==> config.mk <==
export PLATFORM = asap7
export DESIGN_NAME = traffic_light_controller
export DESIGN_NICKNAME = d
export VERILOG_FILES = /design/src/rtl/traffic_light_pkg.sv /design/src/rtl/traffic_light_controller_phase_timer.sv /design/src/rtl/traffic_light_controller.sv
export SDC_FILE = /design/constraint.sdc
export NUM_CORES = 1
export LEC_CHECK = 0
export ABC_AREA = 1
export BUFFER_PORTS_ARGS = -buffer_cell BUFx3_ASAP7_75t_R
export CAP_MARGIN = 20
export CORE_UTILIZATION = 45
export CORNER = WC
export CTS_CLUSTER_SIZE = 20
export DETAILED_ROUTE_END_ITERATION = 8
export GPL_TIMING_DRIVEN = 0
export PLACE_DENSITY = 0.67
export SLEW_MARGIN = 40
export SYNTH_ARGS = -nofsm -noshare
export SYNTH_HDL_FRONTEND = slang
export SYNTH_SLANG_ARGS = --single-unit
==> constraint.sdc <==
# times in ps, capacitances in fF
create_clock -name clk -period 490 [get_ports clk]
set_input_delay 49 -clock clk [delete_from_list [all_inputs] [get_ports clk]]
set_output_delay 49 -clock clk [all_outputs]
set_load 2 [all_outputs]
==> src/rtl/traffic_light_pkg.sv <==
// Shared types, lamp encodings and default phase lengths for the
// two-road traffic light controller. Optional build macro: ALL_RED_EN.
package traffic_light_pkg;

    typedef enum logic [2:0] {
        MAIN_GREEN  = 3'd0,
        MAIN_YELLOW = 3'd1,
        SIDE_LEFT   = 3'd2,
        SIDE_GREEN  = 3'd3,
        SIDE_YELLOW = 3'd4,
        MAIN_LEFT   = 3'd5,
        ALL_RED     = 3'd6
    } state_t;

    localparam logic [2:0] LAMP_RED = 3'b100;
    localparam logic [2:0] LAMP_YEL = 3'b010;
    localparam logic [2:0] LAMP_GRN = 3'b001;

    localparam int DEF_T_GREEN  = 20;
    localparam int DEF_T_YELLOW = 3;
    localparam int DEF_T_LEFT   = 5;
    localparam int DEF_T_ALLRED = 2;

    typedef struct packed {
        logic [2:0] main_road;
        logic [2:0] side_road;
        logic       main_left;
        logic       side_left;
    } lamps_t;

    // Lamp pattern shown in each state; anything not listed is all-red.
    function automatic lamps_t lamp_decode(input state_t s);
        lamps_t l;
        l.main_road = LAMP_RED;
        l.side_road = LAMP_RED;
        l.main_left = 1'b0;
        l.side_left = 1'b0;
        case (s)
            MAIN_GREEN:  l.main_road = LAMP_GRN;
            MAIN_YELLOW: l.main_road = LAMP_YEL;
            SIDE_LEFT:   l.side_left = 1'b1;
            SIDE_GREEN:  l.side_road = LAMP_GRN;
            SIDE_YELLOW: l.side_road = LAMP_YEL;
            MAIN_LEFT:   l.main_left = 1'b1;
            default:     ;
        endcase
        return l;
    endfunction

    // Phase that follows a yellow or left-turn phase. Left-turn phases are
    // skipped when the matching road has no vehicle waiting.
    function automatic state_t ring_after(input state_t from,
                                          input logic   main_s,
                                          input logic   side_s);
        state_t n;
        case (from)
            MAIN_YELLOW: n = side_s ? SIDE_LEFT : SIDE_GREEN;
            SIDE_LEFT:   n = SIDE_GREEN;
            SIDE_YELLOW: n = main_s ? MAIN_LEFT : MAIN_GREEN;
            default:     n = MAIN_GREEN;
        endcase
        return n;
    endfunction

endpackage

==> src/rtl/traffic_light_controller_phase_timer.sv <==
// Phase timer: 5-bit up-counter with synchronous clear and hold.
// done flags the last cycle of a phase (count == limit-1).
module phase_timer
    import traffic_light_pkg::*;
(
    input  logic       clk,
    input  logic       rst_n,
    input  logic       clear,
    input  logic       hold,
    input  logic [4:0] limit,
    output logic [4:0] count,
    output logic       done
);

    // Count cycles in the current phase; clear wins over hold.
    always_ff @(posedge clk or negedge rst_n) begin
        if (!rst_n) begin
            count <= 5'd0;
        end else if (clear) begin
            count <= 5'd0;
        end else if (!hold) begin
            count <= count + 5'd1;
        end
    end

    // Last cycle of the phase.
    always_comb begin
        done = (count == (limit - 5'd1));
    end

endmodule

==> src/rtl/traffic_light_controller.sv <==
// Two-road intersection sequencer with protected left-turn phases.
// Ring: MAIN_GREEN -> MAIN_YELLOW -> SIDE_LEFT -> SIDE_GREEN -> SIDE_YELLOW
//       -> MAIN_LEFT -> MAIN_GREEN, greens held on demand, lefts skippable.
// Optional build macro ALL_RED_EN inserts an ALL_RED clearance after every
// yellow and left-turn phase.
// Handshake: none; sensors are level inputs sampled only on a phase's last
// cycle (counter == T-1), lamps are registered and change only on clk.
// state_dbg exposes the FSM state register for checkers.
module traffic_light_controller
    import traffic_light_pkg::*;
#(
    parameter int T_GREEN  = DEF_T_GREEN,
    parameter int T_YELLOW = DEF_T_YELLOW,
    parameter int T_LEFT   = DEF_T_LEFT
`ifdef ALL_RED_EN
    ,
    parameter int T_ALLRED = DEF_T_ALLRED
`endif
) (
    input  logic       clk,
    input  logic       rst_n,
    input  logic       main_sensor,
    input  logic       side_sensor,
    output logic [2:0] main_road,
    output logic [2:0] side_road,
    output logic [4:0] counter,
    output logic       main_turn_left,
    output logic       side_turn_left,
    output logic [2:0] state_dbg
);

    state_t     state;
    state_t     nxt;
    lamps_t     nxt_lamps;
    logic [4:0] limit;
    logic       done;
    logic       clear;
    logic       hold;

`ifdef ALL_RED_EN
    // Phase that led into ALL_RED, so the clearance knows where to go next.
    state_t     prev_state;
`endif

    // Length of the phase currently being timed.
    always_comb begin
        limit = 5'(T_GREEN);
        case (state)
            MAIN_GREEN, SIDE_GREEN:  limit = 5'(T_GREEN);
            MAIN_YELLOW, SIDE_YELLOW: limit = 5'(T_YELLOW);
            MAIN_LEFT, SIDE_LEFT:    limit = 5'(T_LEFT);
`ifdef ALL_RED_EN
            ALL_RED:                 limit = 5'(T_ALLRED);
`endif
            default:                 limit = 5'(T_GREEN);
        endcase
    end

    // Next-state decision, evaluated only on the last cycle of a phase.
    always_comb begin
        nxt = state;
        if (done) begin
            case (state)
                MAIN_GREEN: begin
                    if (side_sensor) nxt = MAIN_YELLOW;
                end
                SIDE_GREEN: begin
                    if (!side_sensor || main_sensor) nxt = SIDE_YELLOW;
                end
                MAIN_YELLOW, SIDE_LEFT, SIDE_YELLOW, MAIN_LEFT: begin
`ifdef ALL_RED_EN
                    nxt = ALL_RED;
`else
                    nxt = ring_after(state, main_sensor, side_sensor);
`endif
                end
`ifdef ALL_RED_EN
                ALL_RED: begin
                    nxt = ring_after(prev_state, main_sensor, side_sensor);
                end
`endif
                default: nxt = MAIN_GREEN;
            endcase
        end
    end

    // Restart the timer on a phase change; freeze it while a green is held.
    always_comb begin
        clear     = (nxt != state);
        hold      = done && !clear;
        nxt_lamps = lamp_decode(nxt);
    end

    phase_timer u_timer (
        .clk   (clk),
        .rst_n (rst_n),
        .clear (clear),
        .hold  (hold),
        .limit (limit),
        .count (counter),
        .done  (done)
    );

    // State register with lamp outputs registered from the next-state decode.
    always_ff @(posedge clk or negedge rst_n) begin
        if (!rst_n) begin
            state          <= MAIN_GREEN;
            main_road      <= LAMP_GRN;
            side_road      <= LAMP_RED;
            main_turn_left <= 1'b0;
            side_turn_left <= 1'b0;
`ifdef ALL_RED_EN
            prev_state     <= MAIN_GREEN;
`endif
        end else begin
            state          <= nxt;
            main_road      <= nxt_lamps.main_road;
            side_road      <= nxt_lamps.side_road;
            main_turn_left <= nxt_lamps.main_left;
            side_turn_left <= nxt_lamps.side_left;
`ifdef ALL_RED_EN
            if (nxt == ALL_RED && state != ALL_RED) prev_state <= state;
`endif
        end
    end

    // Debug view of the FSM state.
    always_comb begin
        state_dbg = state;
    end

endmodule

==> run_results.csv, run 1 <==
group,metric,value,unit
status,status,"finished, final reports clean",
place,numPortBuffers,19,
synth,syn_avg_cell_area,0.140,sq um
clock_network,clkSlewWorstSetupHoldPaths,41,ps
final_layout,final_common_cell,"INVx1",
pwr,power_frac_comb,0.765,
pwr,ir_drop,3.32,mV
die,coreArea,36.2,sq um
final_layout,multi_input_area,8.09,sq um
global_routing,grt_pass1_vias,1043,
global_routing,grt_pass1_wl,449,microns
route,drt_iter0_drc,7,
place,gp_congestion,0.496,
critical_path,r2r_slack,18,ps
critical_path,crit_required,520,ps
timing,setup_violations,0,
route,drtPass1Iterations,2,
clock_network,cts_num_sinks,16,
critical_path,cp_max_fo,10,
critical_path,ff2ff_path_depth,12,
final_layout,n_fill_cell,216,
timing,finalSetupTns,0,ps
place,hpwl,206,microns
clock_network,cts_resized,0,
final_layout,layout-drive-gt1-share,0.346,
pwr,sw_frac_of_total,0.509,
pwr,p_total,267,uW
timing,hold_viol,0,
timing,clock_skew,4.88,ps
critical_path,crit_type,"register to register",
final_layout,diodes,0,
synth,synth.cell_area,17.0,sq um
synth,synth-async-reset-ratio,1.00,
critical_path,arrival,502,ps
die,die_y,8.15,microns
route,postRouteAntennaNets,0,
synth,synth-seq-cells,16,
pwr,p_leak,221,nW
critical_path,endpoint_kind,"register",
synth,yosys_warnings,1,
global_routing,grt_max_degree,17,
pwr,powerDensity,12600,nW/um^2
final_layout,layout_common_cells,"22 x INVx1, 19 x BUFx3, 16 x DFFASRHQNx1, 16 x TIEHIx1, 15 x OAI21x1",
critical_path,crit_chain,"BUFx12f -> INVx8 -> OAI21x1 -> NAND2x1 -> OAI21x1 -> NOR2x1 -> NAND2x2 -> BUFx12f -> NAND2x2 -> OAI21x1 -> BUFx6f -> NAND2x2",
timing,worst_pin_slew,95.0,ps
pwr,pwr-share-seq,0.184,
die,die_area,66.4,sq um
timing,fmax,2.12,GHz
die,initial_core_util,0.469,
final_layout,final_nets,168,
route,drc,0,
synth,ys_types,24,
die,row_count,22,
critical_path,crit_path_start,"state_dbg[2]",
clock_network,cts_buffer_depth,2,
timing,rsz0062_at_grt,"no",
synth,ys.flop_type,"DFFASRHQNx1",
timing,slew_violations,0,
pwr,p_clk_frac,0.051,
timing,fin_crit,472,ps
clock_network,root_buffer,"BUFx2",
die,die_w,8.15,microns
clock_network,cts_buffers,3,
synth,syn_inst,121,
final_layout,regArea,6.07,sq um
critical_path,critPathSlowestCell,"DFFASRHQNx1",
critical_path,reg2reg_from,"state_dbg[2]",
die,boundaryPins,20,
clock_network,cts_tree,"done",
route,vias,1040,
route,vias_per_cell,5.05,
critical_path,r2r-end,"main_road[2]",
route,routed_wl,255,microns
synth,ys_seq_area_frac,0.357,
run,cap_violations,0,
critical_path,slowest_delay,110,ps
pwr,netSwitchingPower,136,uW
critical_path,critPathCapture,"main_road[2]",
timing,maxSlewHeadroom,0.703,
min_path,hp-class,"input port to async pin",
clock_network,clock_latency,63,ps
global_routing,globalRouteOverflowTotal,0,
final_layout,area_growth,24.6,%
route,routedWlPerCell,1.24,microns
global_routing,grtUsageTotal,0.0525,
critical_path,cp-start-kind,"register",
pwr,cellInternalPower,131,uW
timing,finalCritPeriodShare,0.963,
clock_network,h-tree-depth,1,
==> cells in the mapped netlist (2+ instances only) <==
cell,number,area (sq um)
NAND2x2,6,0.875
INVx1,22,0.962
NOR2x1,12,1.05
OA21x2,2,0.204
XOR2x2,3,0.481
INVx3,2,0.146
DFFASRHQNx1,16,6.07
NOR3x1,4,0.642
INVx2,2,0.117
OAI21x1,15,1.75
AND3x2,2,0.204
BUFx12f,4,1.05
NAND3x1,2,0.321
AND3x1,2,0.175
AOI22x1,2,0.292
NOR2x2,2,0.292
AND2x2,2,0.175
NAND2x1,13,1.14
INVx8,3,0.437
==> how the worst min path moves through the flow <==
stage	from	end	slack [ps]	cells past startpoint
floorplan	rst_n	main_road[0]	6	0
global route	rst_n	u_timer.count[3]	24	3
detailed placement	rst_n	u_timer.count[3]	59	1
global placement	rst_n	u_timer.count[3]	58	1
CTS	rst_n	u_timer.count[3]	0.8	2
finish	rst_n	u_timer.count[3]	25	3
==> registers in the layout, indices dropped and copies added (netlist names) <==
signal and count:
side_road 3, main_road 3, main_turn_left 1, u_timer.count 5
state_dbg 3, side_turn_left 1
==> metal layers <==
metal / vias to the layer above / part of all wire / routed length [microns] / GRT usage
M1: 427 / - / - / -
M2: 560 / 0.40 / 103 / 0.118
M3: 37 / 0.50 / 128 / 0.101
M4: 16 / 0.047 / 12 / 0.0155
M5: 0 / 0.039 / 10 / 0.0227
M6: 0 / 0 / 0 / 0
M7: - / 0 / 0 / 0
==> kinds of logic after synthesis <==
family	share of synthesized area
buf+inv	0.165
other cells	0.00257
flops	0.357
simple gates	0.304
compound gates	0.144
xor+xnor	0.0283
==> critical path, delay by kind of cell, from the launching register on <==
| kind | cells | cell delay (ps) |
|---|---|---|
| buffers and inverters | 4 | 131 |
| AND/OR/NAND/NOR | 5 | 126 |
| flip-flops | 1 | 110 |
| AO/OA/AOI/OAI | 3 | 65 |
==> power by group through the flow <==
stage | combinational, mW | clock [mW] | sequential [mW]
after floorplan | 0.171 | 0 | 0.0494
after global placement | 0.198 | 0 | 0.0499
after detailed placement | 0.199 | 0 | 0.0501
after CTS | 0.201 | 0.0142 | 0.0493
after global routing | 0.214 | 0.0149 | 0.0498
final | 0.204 | 0.0136 | 0.0491
==> layout make-up <==
type | instances | share of cell area
multi-input cells | 70 | 0.382
inverters | 30 | 0.0826
flip-flops and latches | 16 | 0.286
tie cells | 16 | 0.0330
plain buffers | 4 | 0.0496
repair buffers | 23 | 0.0957
well taps | 44 | 0.0606
clock buffers | 3 | 0.0103
==> repair_timing <==
action	CTS	global route
endpoints found under the setup margin	1	3
hold buffers	1	1
hold endpoints to repair	16	1
pin swaps	1	0
setup buffers	1	1
==> through the flow <==
stage,worst slack (ps),instance area [sq um],utilization,hold slack [ps],cells
2_1_floorplan,29.5,17.7,-,6.16,136
3_3_place_gp,4.33,20.6,0.568,57.7,199
3_5_place_dp,5.04,20.6,0.568,58.6,199
4_1_cts,4.69,21.0,0.578,0.803,204
5_1_grt,1.24,21.2,0.584,23.6,206
6_report,18.1,21.2,0.584,24.7,206
Power figures use the tool's default switching activity.
==> run 2, diff against run 1 <==
--- a/config.mk
+++ b/config.mk
@@ -8,12 +8,12 @@
 export ABC_AREA = 1
 export BUFFER_PORTS_ARGS = -buffer_cell BUFx3_ASAP7_75t_R
 export CAP_MARGIN = 20
-export CORE_UTILIZATION = 45
+export CORE_UTILIZATION = 55
 export CORNER = WC
 export CTS_CLUSTER_SIZE = 20
 export DETAILED_ROUTE_END_ITERATION = 8
 export GPL_TIMING_DRIVEN = 0
-export PLACE_DENSITY = 0.67
+export PLACE_DENSITY = 0.79
 export SLEW_MARGIN = 40
 export SYNTH_ARGS = -nofsm -noshare
 export SYNTH_HDL_FRONTEND = slang
==> run_results.csv, run 2 (synthesized netlist as in run 1, its figures left out) <==
group,metric,value,unit
global_routing,globalRouteOverflowTotal,0,
route,routed_wl,256,microns
route,routedWlPerCell,1.21,microns
global_routing,grtUsageTotal,0.0577,
route,drtPass1Iterations,1,
timing,setup_violations,0,
die,die_w,7.56,microns
pwr,p_leak,232,nW
timing,hold_slack,23.4,ps
route,wl_m4,16,microns
timing,slew_violations,0,
pwr,ir_drop,7.07,mV
run,cap_violations,0,
route,drc,0,
final_layout,regMostFlops,"u_timer.count",
clock_network,cts_tree,"done",
critical_path,r2r_slack,12,ps
critical_path,ff2ff_path_depth,12,
critical_path,cp_top_family,"buffers and inverters",
clock_network,cts_buffer_depth,2,
critical_path,cp_max_fo,10,
critical_path,r2r-end,"main_road[2]",
critical_path,critPathSlowestCell,"DFFASRHQNx1",
critical_path,crit_chain,"BUFx12f -> INVx8 -> OAI21x1 -> NAND2x1 -> OAI21x1 -> NOR2x1 -> NAND2x2 -> BUFx12f -> NAND2x2 -> OAI21x1 -> BUFx6f -> NAND2x2",
final_layout,design_area,21.8,sq um
final_layout,layout_common_cells,"22 x INVx1, 19 x BUFx3, 16 x DFFASRHQNx1, 16 x TIEHIx1",
final_layout,multi_input_area,8.09,sq um
clock_network,root_buffer,"BUFx2",
clock_network,cts_buffers,3,
clock_network,clkSlewWorstSetupHoldPaths,43,ps
place,dp_slack,5.22,ps
final_layout,n_fill_cell,148,
critical_path,slowest_delay,110,ps
min_path,hp-class,"input port to async pin",
clock_network,clock_latency,64,ps
die,boundaryPins,20,
timing,finalCritPeriodShare,0.975,
critical_path,arrival,509,ps
place,gp_congestion,0.510,
final_layout,final_common_cell,"INVx1",
route,vias,1115,
clock_network,h-tree-depth,1,
die,die_y,7.56,microns
final_layout,regArea,6.07,sq um
die,coreArea,29.7,sq um
timing,fmax,2.09,GHz
die,initial_core_util,0.572,
critical_path,crit_required,521,ps
final_layout,final_nets,177,
timing,worst_pin_slew,98.6,ps
die,row_count,20,
final_layout,largest_reg_flops,5,
final_layout,area_growth,28.5,%
place,hpwl,196,microns
critical_path,crit_type,"register to register",
route,vias_per_cell,5.26,
timing,clock_skew,5.81,ps
final_layout,layout-drive-gt1-share,0.384,
route,wl_m2,95,microns
critical_path,reg2reg_from,"state_dbg[0]",
timing,finalWorstSetupSlack,12.1,ps
timing,hold_viol,0,
timing,maxSlewHeadroom,0.692,
status,status,"finished, final reports clean",
place,numPortBuffers,19,
critical_path,crit_buf_inv,4,
die,die_area,57.1,sq um
pwr,powerDensity,12900,nW/um^2
critical_path,cp-start-kind,"register",
place,placed_area,20.5,sq um
route,wl_m3,137,microns
global_routing,grt_max_degree,15,
critical_path,endpoint_kind,"register",
route,drt_iter0_drc,0,
final_layout,diodes,0,
global_routing,grt_pass1_vias,1051,
timing,fin_crit,478,ps
route,postRouteAntennaNets,0,
global_routing,grt_pass1_wl,433,microns
clock_network,cts_num_sinks,16,
-- run 2: cell count changes in the layout (fill, tap and decap cells not counted) --
cell     delta
BUFx2       +9
BUFx8       +1
BUFx12f     -2
BUFx12      +2
-- run 2: layout make-up --
class	count	share of cell area
inverter	30	0.0801
tie	16	0.0320
timing repair buffer	32	0.123
multi-input combinational	70	0.370
buffer	4	0.0454
tap	40	0.0534
clock buffer	4	0.0180
sequential	16	0.278
-- run 2: worst min-delay path, stage by stage --
cell and delay (ps):
BUFx2 19, BUFx2 23, BUFx3 44
-- run 2: metal layers --
metal  GRT usage  up-vias  part of all wire
M7             0        -                 0
M6             0        0                 0
M5        0.0213        0             0.027
M4        0.0158       15             0.063
M3         0.121       57              0.54
M2         0.123      596              0.37
M1             -      447                 -
-- run 2: worst max path at each step --
stage	start	endpoint	slack (ps)	cells after the start
floorplan	state_dbg[2]	side_road[2]	30	13
global placement	state_dbg[1]	side_road[2]	7	11
detailed placement	state_dbg[1]	side_road[2]	5	11
CTS	state_dbg[2]	side_road[2]	1	11
global route	state_dbg[2]	side_road[1]	-0.3	13
finish	state_dbg[0]	main_road[2]	12	12
-- run 2: stage by stage --
stage	total power [mW]	util	TNS, ps	std cells
floorplan	0.220	-	0	136
global placement	0.247	0.689	0	195
detailed placement	0.249	0.689	0	195
CTS	0.268	0.709	0	202
global route	0.293	0.734	-0.547	212
finish	0.281	0.734	0	212
-- run 2: timing repair --
action / CTS / global route
hold buffers: 3 / 0
gates resized for setup: 0 / 2
setup buffers: 0 / 10
endpoints found under the hold margin: 16 / 0
setup endpoints to repair: 0 / 4
-- run 2: report_power, final --
part,switching (mW),internal (mW)
Clock,0.00905,0.0103
Combinational,0.122,0.0906
Sequential,0.00661,0.0418
Total,0.138,0.143
==> run 3, diff against run 2 <==
--- a/config.mk
+++ b/config.mk
@@ -6,14 +6,15 @@
 export NUM_CORES = 1
 export LEC_CHECK = 0
 export ABC_AREA = 1
-export BUFFER_PORTS_ARGS = -buffer_cell BUFx3_ASAP7_75t_R
 export CAP_MARGIN = 20
+export CORE_MARGIN = 1.5
 export CORE_UTILIZATION = 55
 export CORNER = WC
 export CTS_CLUSTER_SIZE = 20
 export DETAILED_ROUTE_END_ITERATION = 8
+export DONT_BUFFER_PORTS = 1
 export GPL_TIMING_DRIVEN = 0
-export PLACE_DENSITY = 0.79
+export PLACE_DENSITY = 0.73
 export SLEW_MARGIN = 40
 export SYNTH_ARGS = -nofsm -noshare
 export SYNTH_HDL_FRONTEND = slang
==> run_results.csv, run 3 (synthesized netlist as in run 1, its figures left out) <==
group,metric,value,unit
global_routing,grt_max_degree,17,
timing,hold_slack,11.2,ps
global_routing,grt_pass1_vias,984,
timing,hold_viol,0,
final_layout,final_common_cell,"INVx1",
die,row_count,20,
timing,finalSetupTns,0,ps
place,hpwl,208,microns
route,vias_per_cell,5.29,
pwr,p_leak,186,nW
route,routed_wl,254,microns
global_routing,grtUsageTotal,0.0444,
timing,finalWorstSetupSlack,13.9,ps
die,initial_core_util,0.572,
place,placed_area,18.8,sq um
clock_network,clock_latency,64,ps
clock_network,cts_buffer_depth,2,
status,status,"finished, final reports clean",
timing,finalCritPeriodShare,0.972,
global_routing,globalRouteOverflowTotal,0,
route,vias,999,
pwr,ir_drop,7.57,mV
final_layout,design_area,19.9,sq um
die,boundaryPins,20,
timing,worst_pin_slew,108,ps
timing,rsz0062_at_grt,"yes",
clock_network,clkSlewWorstSetupHoldPaths,42,ps
critical_path,cp_max_fo,8,
timing,setup_violations,0,
route,wl_m3,129,microns
final_layout,layout-drive-gt1-share,0.289,
route,postRouteAntennaNets,0,
clock_network,cts_tree,"done",
critical_path,crit_type,"register to register",
clock_network,cts_buffers,3,
critical_path,arrival,517,ps
route,drc,0,
final_layout,layout_common_cells,"22 x INVx1, 16 x DFFASRHQNx1, 16 x TIEHIx1",
die,die_w,8.56,microns
clock_network,cts_num_sinks,16,
final_layout,final_nets,154,
critical_path,cp-start-kind,"register",
timing,fin_crit,476,ps
pwr,powerDensity,13100,nW/um^2
critical_path,endpoint_kind,"register",
timing,maxSlewHeadroom,0.662,
route,routedWlPerCell,1.34,microns
min_path,hp-class,"input port to async pin",
final_layout,largest_reg_flops,5,
route,drt_iter0_drc,20,
route,wl_m4,21,microns
route,wl_m2,90,microns
final_layout,regMostFlops,"u_timer.count",
final_layout,area_growth,16.8,%
global_routing,grt_pass1_wl,429,microns
route,drtPass1Iterations,3,
timing,slew_violations,0,
place,dp_slack,4.92,ps
die,coreArea,29.7,sq um
clock_network,h-tree-depth,1,
critical_path,crit_required,531,ps
timing,clock_skew,5.79,ps
final_layout,n_fill_cell,161,
die,die_y,8.56,microns
die,die_area,73.3,sq um
place,numPortBuffers,0,
timing,fmax,2.10,GHz
final_layout,diodes,0,
run,cap_violations,0,
clock_network,root_buffer,"BUFx2",
place,gp_congestion,0.503,
-- run 3: changes by cell type in the layout (fill, tap and decap cells not counted), sizes merged --
cell,previous run,this run
BUF,40,17
-- run 3: worst max-delay path: stages, from the launching register on --
cell and delay [ps]:
DFFASRHQNx1 110, BUFx12f 43, INVx8 17, OAI21x1 21, NAND2x1 21, OAI21x1 17
NOR2x1 27, NAND2x2 30, BUFx12f 36, NAND2x2 15, OAI21x1 39, INVx3 25
OAI21x1 22, NAND2x2 24
-- run 3: worst paths after layout --
kind / start / end / slack, ps / depth (start not counted)
worst min-delay path: rst_n / state_dbg[0] / 11 / 2
worst min register to register: u_timer.count[3] / u_timer.count[3] / 129 / 1
worst max register to register: state_dbg[0] / side_road[2] / 14 / 13
max in group asynchronous: rst_n / main_road[0] / 415 / 2
min in group clk: side_sensor / state_dbg[0] / 65 / 5
worst max-delay path: state_dbg[0] / side_road[2] / 14 / 13
-- run 3: cell type report --
type,count,area [sq um],share of cell area
Tap cell,40,1.17,0.0587
Clock buffer,4,0.394,0.0198
Timing Repair Buffer,9,0.700,0.0352
Sequential cell,16,6.07,0.305
Tie cell,16,0.700,0.0352
Inverter,30,1.75,0.0881
Multi-Input combinational cell,70,8.09,0.407
Buffer,4,0.991,0.0499
-- run 3: metrics by stage --
step	cells	total power, mW	util
floorplan	136	0.220	-
global placement	176	0.232	0.633
detailed placement	176	0.234	0.633
CTS	182	0.254	0.651
global route	189	0.273	0.668
finish	189	0.260	0.668
-- run 3: repair_timing --
action,in CTS,in global routing
hold endpoints to repair,16,0
resized for setup,0,3
setup buffers,0,6
hold buffers,2,0
setup endpoints to repair,0,3
-- run 3: layer usage --
metal	vias to the layer above	GRT usage	part of all wire
M3	49	0.0898	0.51
M2	530	0.0872	0.35
M6	0	0	0
M1	401	-	-
M4	19	0.0206	0.083
M7	-	0	0
M5	0	0.0192	0.051
-- run 3: power by group --
group          total, mW  switching, mW  leakage (nW)  internal (mW)
Combinational      0.193          0.118           146         0.0744
Clock             0.0192        0.00890          6.13         0.0102
Sequential        0.0483        0.00645          34.7         0.0418
Total              0.260          0.134           186          0.126
